<file path="src/rtl/branch_offset_enc.sv">
// -----------------------------------------------------------------------------
// branch_offset_enc
//
// Converts an absolute branch target into the ARM B/BL 24-bit word offset and
// a complete branch instruction word. This is the inverse of the branch
// extender. It runs as a two-stage valid/ready pipeline that accepts one
// request per cycle:
//   stage 1 : diff = target - (pc + PC_AHEAD), modulo 2^32
//   stage 2 : alignment/range checks and the encoded result (output register)
// A saturating counter tracks how many erroneous results were delivered.
//
// Ports
//   clk        in   system clock, rising edge
//   reset_n    in   asynchronous active-low reset
//   in_valid   in   request present
//   in_ready   out  request accepted this cycle
//   pc         in   [31:0] address of the branch instruction
//   target     in   [31:0] branch destination address
//   cond       in   [3:0]  condition field
//   link       in   1 = BL, 0 = B
//   out_valid  out  result present
//   out_ready  in   consumer accepts result
//   instr      out  [31:0] encoded instruction (0 on error)
//   offset     out  [23:0] encoded offset field (0 on error)
//   err_align  out  difference not word aligned
//   err_range  out  difference outside the branch range
//   err_count  out  [ERR_CNT_W-1:0] erroneous results delivered, saturating
// -----------------------------------------------------------------------------
module branch_offset_enc #(
    parameter int PC_AHEAD  = 8,
    parameter int ERR_CNT_W = 8
) (
    input  logic                 clk,
    input  logic                 reset_n,
    input  logic                 in_valid,
    output logic                 in_ready,
    input  logic [31:0]          pc,
    input  logic [31:0]          target,
    input  logic [3:0]           cond,
    input  logic                 link,
    output logic                 out_valid,
    input  logic                 out_ready,
    output logic [31:0]          instr,
    output logic [23:0]          offset,
    output logic                 err_align,
    output logic                 err_range,
    output logic [ERR_CNT_W-1:0] err_count
);

    localparam logic [31:0] PC_AHEAD_C = 32'(PC_AHEAD);

    // A branch reaches +/-32 MiB: the top seven bits of the difference must
    // be pure sign extension of bit 25.
    function automatic logic in_range(input logic [31:0] d);
        return (d[31:25] == 7'h00) || (d[31:25] == 7'h7F);
    endfunction

    function automatic logic [ERR_CNT_W-1:0] sat_inc(input logic [ERR_CNT_W-1:0] c);
        return (&c) ? c : c + {{(ERR_CNT_W-1){1'b0}}, 1'b1};
    endfunction

    // Control
    logic                 vld_p1_q, vld_p1_d;
    logic                 vld_p2_q, vld_p2_d;
    logic                 s1_adv, s2_adv;
    logic                 in_fire, out_fire, ld_p2;

    // Stage-1 data (no reset needed: only consumed when vld_p1_q is set)
    logic signed [31:0]   diff_p1_q;
    logic [3:0]           cond_p1_q;
    logic                 link_p1_q;

    // Stage-2 / output registers
    logic [31:0]          instr_p2_q, instr_d;
    logic [23:0]          offset_p2_q, offset_d;
    logic                 ea_p2_q, ea_d;
    logic                 er_p2_q, er_d;
    logic [ERR_CNT_W-1:0] err_cnt_q, err_cnt_d;

    // Stage 2 can take new data when it is empty or being drained this
    // cycle; stage 1 likewise when it is empty or moving into stage 2.
    always_comb begin
        s2_adv   = !vld_p2_q || out_ready;
        s1_adv   = !vld_p1_q || s2_adv;
        in_fire  = in_valid && s1_adv;
        out_fire = vld_p2_q && out_ready;
        ld_p2    = vld_p1_q && s2_adv;
        vld_p1_d = s1_adv ? in_valid : vld_p1_q;
        vld_p2_d = s2_adv ? vld_p1_q : vld_p2_q;
    end

    // ---- stage 0 -> stage 1 : difference against the prefetched pc ----
    always_ff @(posedge clk) begin
        if (in_fire) begin
            diff_p1_q <= target - (pc + PC_AHEAD_C);
            cond_p1_q <= cond;
            link_p1_q <= link;
        end
    end

    // ---- stage 1 -> stage 2 : checks and encoding ----
    always_comb begin
        ea_d     = |diff_p1_q[1:0];
        er_d     = !in_range(diff_p1_q);
        offset_d = '0;
        instr_d  = '0;
        if (!ea_d && !er_d) begin
            offset_d = diff_p1_q[25:2];
            instr_d  = {cond_p1_q, 3'b101, link_p1_q, diff_p1_q[25:2]};
        end
    end

    // Only results actually handed to the consumer are counted.
    always_comb begin
        err_cnt_d = err_cnt_q;
        if (out_fire && (ea_p2_q || er_p2_q)) begin
            err_cnt_d = sat_inc(err_cnt_q);
        end
    end

    always_ff @(posedge clk or negedge reset_n) begin
        if (!reset_n) begin
            vld_p1_q    <= 1'b0;
            vld_p2_q    <= 1'b0;
            instr_p2_q  <= '0;
            offset_p2_q <= '0;
            ea_p2_q     <= 1'b0;
            er_p2_q     <= 1'b0;
            err_cnt_q   <= '0;
        end else begin
            vld_p1_q  <= vld_p1_d;
            vld_p2_q  <= vld_p2_d;
            err_cnt_q <= err_cnt_d;
            // Result fields only change when stage 2 loads, so they hold
            // steady while the consumer stalls.
            if (ld_p2) begin
                instr_p2_q  <= instr_d;
                offset_p2_q <= offset_d;
                ea_p2_q     <= ea_d;
                er_p2_q     <= er_d;
            end
        end
    end

    assign in_ready  = s1_adv;
    assign out_valid = vld_p2_q;
    assign instr     = instr_p2_q;
    assign offset    = offset_p2_q;
    assign err_align = ea_p2_q;
    assign err_range = er_p2_q;
    assign err_count = err_cnt_q;

endmodule

</file>
<file path="config.mk">
export PLATFORM = ihp-sg13g2
export DESIGN_NAME = branch_offset_enc
export DESIGN_NICKNAME = d
export VERILOG_FILES = /design/src/rtl/branch_offset_enc.sv
export SDC_FILE = /design/constraint.sdc
export NUM_CORES = 1
export LEC_CHECK = 0
export BUFFER_PORTS_ARGS = -buffer_cell sg13g2_buf_2
export CORE_MARGIN = 18
export CORE_UTILIZATION = 40
export DETAILED_ROUTE_END_ITERATION = 10
export PLACE_DENSITY = 0.59
export SYNTH_ARGS = -nofsm -noshare
export SYNTH_HDL_FRONTEND = slang
export SYNTH_SLANG_ARGS = --single-unit
</file>
<file path="constraint.sdc">
create_clock -name clk -period 3.3 [get_ports clk]
set_input_delay 0.66 -clock clk [delete_from_list [all_inputs] [get_ports clk]]
set_output_delay 0.66 -clock clk [all_outputs]
set_load 0.03 [all_outputs]
</file>
==> results.sh, run 1 <==
export IMPL_outcome="finished with violations"
export IMPL_violations="fanout limit"
export IMPL_wl_per_cell_um=23.62
export IMPL_ant_nets=0
export IMPL_vias=5319
export IMPL_drv_slew=0
export IMPL_clockBufferDepth=2
export IMPL_cts_buffers=17
export IMPL_gr_usage_metal4=0.003906
export IMPL_clk_latency_ns=0.29
export IMPL_p_per_area_mw_per_mm2=259.7
export IMPL_grt_overflow=0
export IMPL_cts_sinks=79
export IMPL_grt_use_total=0.07298
export IMPL_final_common_cell="buf_2"
export IMPL_synth_distinct_cells=34
export IMPL_nWellTaps=0
export IMPL_coreArea_mm2=0.02545
export IMPL_grtUsagemetal2=0.1844
export IMPL_synth_largest_area_cell="dfrbpq_1"
export IMPL_layout_min_cycle_time_ns=2.889
export IMPL_cp_max_fo=5
export IMPL_fillers=1533
export IMPL_finalHoldViolCount=0
export IMPL_setup_slack_ns=0.4111
export IMPL_yosysSeqAreaShare=0.3753
export IMPL_hold_path_class="flip-flop to flip-flop"
export IMPL_rows=42
export IMPL_fin_util=0.4854
export IMPL_viasPerCell=5.897
export IMPL_cts_setup_buffers=0
export IMPL_rsz0062_at_grt="no"
export IMPL_antenna_found_initial=0
export IMPL_layout_drive_gt1_share=0.1807
export IMPL_cts_clk_slew_worst_paths_ns=0.03
export IMPL_hp_start="diff_p1_q[12]"
export IMPL_syn_area_mm2=0.01031
export IMPL_wl_metal4_um=650
export IMPL_ioPinCount=141
export IMPL_grt_pass1_wl_mm=33.54
export IMPL_die_area_mm2=0.03865
export IMPL_ir_drop_v=0.005241
export IMPL_drt_metal2_wl_mm=11.49
export IMPL_netlist_top_cells_area="dfrbpq_1 (38%), xnor2_1 (9.3%), o21ai_1 (6.5%)"
export IMPL_cp_required_ns=3.47
export IMPL_worst_hold_path_endpoint="diff_p1_q[12]"
export IMPL_r2r_end="offset[6]"
export IMPL_dp_hpwl_mm=17.67
export IMPL_synth_compound_area_share=0.1895
export IMPL_ff2ff_path_depth=8
export IMPL_ys_flop_type="dfrbpq_1"
export IMPL_cts_htree_levels=4
export IMPL_first_iter_violations=272
export IMPL_port_buffers=139
export IMPL_fin_area_mm2=0.01235
export IMPL_r2r_start="out_valid"
export IMPL_worst_ep_arrival_time_ns=3.06
export IMPL_tns_ns=0
export IMPL_root_buffer="buf_8"
export IMPL_netlist_instances=741
export IMPL_wirelength_mm=21.31
export IMPL_cts_tree="done"
export IMPL_hold_buffers=0
export IMPL_synthSimpleGateAreaFrac=0.2106
export IMPL_grt_util_metal3=0.1123
export IMPL_grt_pass1_vias=5330
export IMPL_drv_cap=0
export IMPL_placed_area_mm2=0.01160
export IMPL_synth_comb_area_leader="simple AND/OR/NAND/NOR gates"
export IMPL_layout_nets=976
export IMPL_holdPathStages=2
export IMPL_area_growth_synth_to_final_pct=19.77
export IMPL_p_leak_nw=885.2
export IMPL_start_util=0.4053
export IMPL_drv_fanout=1
export IMPL_end_kind="flip-flop"
export IMPL_synth_avg_cell_area_um2=13.92
export IMPL_mostFrequentLayoutCells="buf_2 (139), dfrbpq_1 (79), o21ai_1 (74)"
export IMPL_post_cts_resized=0
export IMPL_relSlewSlack=0.8522
export IMPL_netlist_area_leader_share=0.3753
export IMPL_max_clock_freq_mhz=346.2
export IMPL_skew_ns=0.006116
export IMPL_worstMarginPinSlew_ns=0.3706
export IMPL_die_w_um=196.6
export IMPL_die_h_um=196.6
export IMPL_wl_metal3_mm=9.165
export IMPL_antenna_cells=0
export IMPL_synth_seq_cells=79
export IMPL_synth_xor_area_share=0.1239
export IMPL_critPathLaunchType="input port"
export IMPL_drc=0
export IMPL_preCtsSetupSlack_ns=0.1207
export IMPL_synthMuxAreaShare=0.02639
export IMPL_grt_max_degree=17
export IMPL_first_pass_iters=5
export IMPL_yosysWarnings=1
export IMPL_fin_crit_sh=0.8754
export IMPL_grt_busiest_layer="Metal2"
export IMPL_gp_congestion=0.5204
export IMPL_worst_setup_path_type="input port to flip-flop"
export IMPL_finalSetupViolations=0
export IMPL_r2r_setup_slack_ns=1.74
==> power breakdown <==
group	switching, W	internal, W
clock	0.000305	0.000725
sequential	0.0000766	0.00151
combinational	0.000342	0.000249
==> per-stage QoR <==
stage,hold slack [ns],power [W],instances
after CTS,0.2856,0.003236,902
after floorplan,0.2628,0.001995,777
final,0.2828,0.003209,902
after global routing,0.2920,0.003347,902
after global placement,0.2713,0.002175,884
after detailed placement,0.2777,0.002193,884
==> layout make-up <==
| class | count | area (um2) | area share |
|---|---|---|---|
| clock buffers | 17 | 749.3 | 0.06066 |
| multi-input cells | 543 | 5677 | 0.4595 |
| inverters | 56 | 304.8 | 0.02467 |
| flip-flops and latches | 79 | 3870 | 0.3133 |
| clock inverters | 1 | 5.443 | 0.0004406 |
| tie cells | 38 | 275.8 | 0.02232 |
| repair buffers | 168 | 1471 | 0.1191 |
==> per-layer routing <==
metal   part of all wire  vias up
Metal4             0.031        0
Metal3              0.43      111
Metal1                 -     2838
Metal2              0.54     2370
Metal5                 0        -
==> worst max path at each step <==
stage | start | to | slack [ns] | depth (start not counted)
floorplan | pc[8] | diff_p1_q[28] | 0.63 | 13
global placement | pc[0] | diff_p1_q[27] | 0.24 | 15
detailed placement | pc[0] | diff_p1_q[27] | 0.12 | 15
CTS | pc[0] | diff_p1_q[27] | 0.42 | 15
global route | target[0] | diff_p1_q[27] | 0.15 | 15
finish | pc[0] | diff_p1_q[27] | 0.41 | 15
==> synth_stat cells, drive strengths merged, types with 5 or more instances <==
master  number
nand2b      30
a21o        15
nor2b       34
nor3        17
nand3       13
dfrbpq      79
and3         7
xor2        22
nand2       72
inv         56
xnor2       66
nor2        42
and2         7
mux2        15
o21ai       74
a221oi      16
nor4         5
a22oi       41
a21oi       45
buf         61
==> critical path: stages <==
cell      delay, ns
buf_2          0.06
nor2b_2        0.13
a21o_2         0.14
and4_1         0.15
o21ai_1        0.12
and4_1         0.14
or4_1          0.26
a221oi_1       0.21
buf_1          0.16
a22oi_1        0.14
a21oi_1        0.15
nand4_1        0.14
a221oi_1       0.35
xor2_1         0.19
o21ai_1        0.07
==> registers in the layout, indices dropped and copies added, names as in the netlist <==
signal	flops
diff_p1_q	32
offset	23
err_count	8
instr	7
cond_p1_q	4
err_align	1
err_range	1
link_p1_q	1
out_valid	1
vld_p1_q	1
==> logic make-up (layout without fill, tap and decap cells) <==
group | Yosys count | after routing
other | 2 | 38
flip-flops | 79 | 79
multiplexers | 15 | 15
AND/OR/NAND/NOR | 249 | 249
XOR/XNOR | 88 | 88
AO/OA/AOI/OAI | 191 | 191
buffers and inverters | 117 | 242
Note: power is estimated with default switching activity, not from simulation.
==> run 2: changes to the inputs <==
--- a/config.mk
+++ b/config.mk
@@ -7,9 +7,9 @@
 export LEC_CHECK = 0
 export BUFFER_PORTS_ARGS = -buffer_cell sg13g2_buf_2
 export CORE_MARGIN = 18
-export CORE_UTILIZATION = 40
+export CORE_UTILIZATION = 50
 export DETAILED_ROUTE_END_ITERATION = 10
-export PLACE_DENSITY = 0.59
+export PLACE_DENSITY = 0.72
 export SYNTH_ARGS = -nofsm -noshare
 export SYNTH_HDL_FRONTEND = slang
 export SYNTH_SLANG_ARGS = --single-unit
==> results.sh, run 2 (same netlist as run 1, synthesis figures left out) <==
export IMPL_outcome="finished with violations"
export IMPL_violations="fanout limit"
export IMPL_grt_overflow=0
export IMPL_drt_metal2_wl_mm=11.98
export IMPL_critPathLaunchType="input port"
export IMPL_drc=0
export IMPL_coreArea_mm2=0.02001
export IMPL_rows=37
export IMPL_tns_ns=0
export IMPL_wl_metal3_mm=8.590
export IMPL_grt_pass1_vias=5538
export IMPL_layout_nets=977
export IMPL_start_util=0.5156
export IMPL_cts_tree="done"
export IMPL_critPathBufInv=2
export IMPL_fillers=1120
export IMPL_area_growth_synth_to_final_pct=19.84
export IMPL_end_kind="flip-flop"
export IMPL_skew_ns=0.004829
export IMPL_port_buffers=139
export IMPL_cts_sinks=79
export IMPL_cpLargestDelayFamily="compound AO/OA/AOI/OAI gates"
export IMPL_highest_layer="Metal4"
export IMPL_cts_clk_slew_worst_paths_ns=0.03
export IMPL_fin_area_mm2=0.01236
export IMPL_cp_num_cells=14
export IMPL_dp_cells=885
export IMPL_viasPerCell=5.927
export IMPL_root_buffer="buf_8"
export IMPL_cts_setup_buffers=0
export IMPL_first_pass_iters=4
export IMPL_drv_slew=0
export IMPL_die_area_mm2=0.03227
export IMPL_p_per_area_mw_per_mm2=259.2
export IMPL_cp_slowest_cell="a221oi_1"
export IMPL_dp_hpwl_mm=17.41
export IMPL_largest_register="diff_p1_q"
export IMPL_cts_htree_levels=4
export IMPL_r2r_start="out_valid"
export IMPL_worst_ep_arrival_time_ns=3.10
export IMPL_grt_max_degree=17
export IMPL_max_clock_freq_mhz=340.3
export IMPL_layout_drive_gt1_share=0.1805
export IMPL_final_cells=903
export IMPL_nWellTaps=0
export IMPL_worstMarginPinSlew_ns=0.3230
export IMPL_vias=5352
export IMPL_holdPathStages=2
export IMPL_cp_required_ns=3.46
export IMPL_wl_per_cell_um=23.26
export IMPL_r2r_setup_slack_ns=1.63
export IMPL_die_w_um=179.6
export IMPL_finalHoldViolCount=0
export IMPL_r2r_end="offset[9]"
export IMPL_worst_hold_path_endpoint="diff_p1_q[24]"
export IMPL_layout_min_cycle_time_ns=2.939
export IMPL_final_common_cell="buf_2"
export IMPL_mostFrequentLayoutCells="buf_2 (139), dfrbpq_1 (79), o21ai_1 (74)"
export IMPL_drv_cap=0
export IMPL_rsz0062_at_grt="no"
export IMPL_clockBufferDepth=2
export IMPL_ff2ff_path_depth=8
export IMPL_hold_path_class="flip-flop to flip-flop"
export IMPL_ir_drop_v=0.007265
export IMPL_cts_buffers=17
export IMPL_wl_metal4_um=434
export IMPL_fin_crit_sh=0.8905
export IMPL_setup_slack_ns=0.3613
export IMPL_die_h_um=179.6
export IMPL_hp_start="diff_p1_q[24]"
export IMPL_largest_reg_flops=32
export IMPL_wirelength_mm=21.00
export IMPL_ioPinCount=141
export IMPL_slowest_delay_ns=0.29
export IMPL_worst_setup_path_type="input port to flip-flop"
export IMPL_grt_pass1_wl_mm=33.66
export IMPL_finalSetupViolations=0
export IMPL_antenna_cells=0
export IMPL_grt_use_total=0.08733
export IMPL_relSlewSlack=0.8712
export IMPL_drv_fanout=1
export IMPL_crit_chain="buf_2 > nor2b_1 > xnor2_1 > nand2b_1 > a221oi_1 > inv_1 > or3_1 > o21ai_1 > a221oi_1 > o21ai_1 > nand3_1 > a221oi_1 > mux2_1 > o21ai_1"
export IMPL_preCtsSetupSlack_ns=0.07795
export IMPL_ant_nets=0
export IMPL_first_iter_violations=282
export IMPL_clk_latency_ns=0.29
export IMPL_post_cts_resized=0
export IMPL_placed_area_mm2=0.01161
export IMPL_hold_buffers=0
export IMPL_cp_max_fo=6
export IMPL_p_leak_nw=544.3
export IMPL_gp_congestion=0.5112
export IMPL_antenna_found_initial=0
-- run 2: cell count changes in the layout (fill, tap and decap cells not counted), sizes merged --
cell  delta
buf      +1
-- run 2: final cells by class --
cell class,instances,area [um2],area share
clock buffers,17,749.3,0.06062
inverters,56,304.8,0.02466
flip-flops and latches,79,3870,0.3131
repair buffers,169,1479,0.1196
tie cells,38,275.8,0.02231
multi-input cells,543,5677,0.4593
clock inverters,1,5.443,0.0004403
-- run 2: layer usage --
layer,up-vias,global-route usage
Metal1,2844,-
Metal2,2427,0.2308
Metal3,81,0.1284
Metal4,0,0.001538
Metal5,-,0
-- run 2: report_power, final --
group / switching (W) / internal, W / total (W)
Clock: 0.000300 / 0.000725 / 0.00103
Sequential: 0.0000778 / 0.00151 / 0.00159
Combinational: 0.000341 / 0.000249 / 0.000591
Total: 0.000719 / 0.00248 / 0.00320
-- run 2: through the flow --
| step | utilization | power (W) | hold WS [ns] |
|---|---|---|---|
| 2_1_floorplan | - | 0.001995 | 0.2628 |
| 6_report | 0.6179 | 0.003203 | 0.2846 |
| 4_1_cts | 0.6179 | 0.003222 | 0.2856 |
| 5_1_grt | 0.6179 | 0.003337 | 0.3066 |
| 3_3_place_gp | 0.5802 | 0.002163 | 0.2720 |
| 3_5_place_dp | 0.5802 | 0.002187 | 0.2780 |
-- run 2: worst max path at each step --
stage | start | endpoint | slack (ns)
after floorplan | pc[8] | diff_p1_q[28] | 0.63
after global placement | pc[8] | diff_p1_q[28] | 0.25
after detailed placement | pc[8] | diff_p1_q[28] | 0.08
after CTS | pc[8] | diff_p1_q[28] | 0.38
final | pc[8] | diff_p1_q[28] | 0.36
after global routing | pc[8] | diff_p1_q[28] | 0.05
-- run 2: tightest hold or removal path, stage by stage, from the launching register on --
cell,delay (ns)
dfrbpq_1,0.17
nand2_1,0.04
o21ai_1,0.04
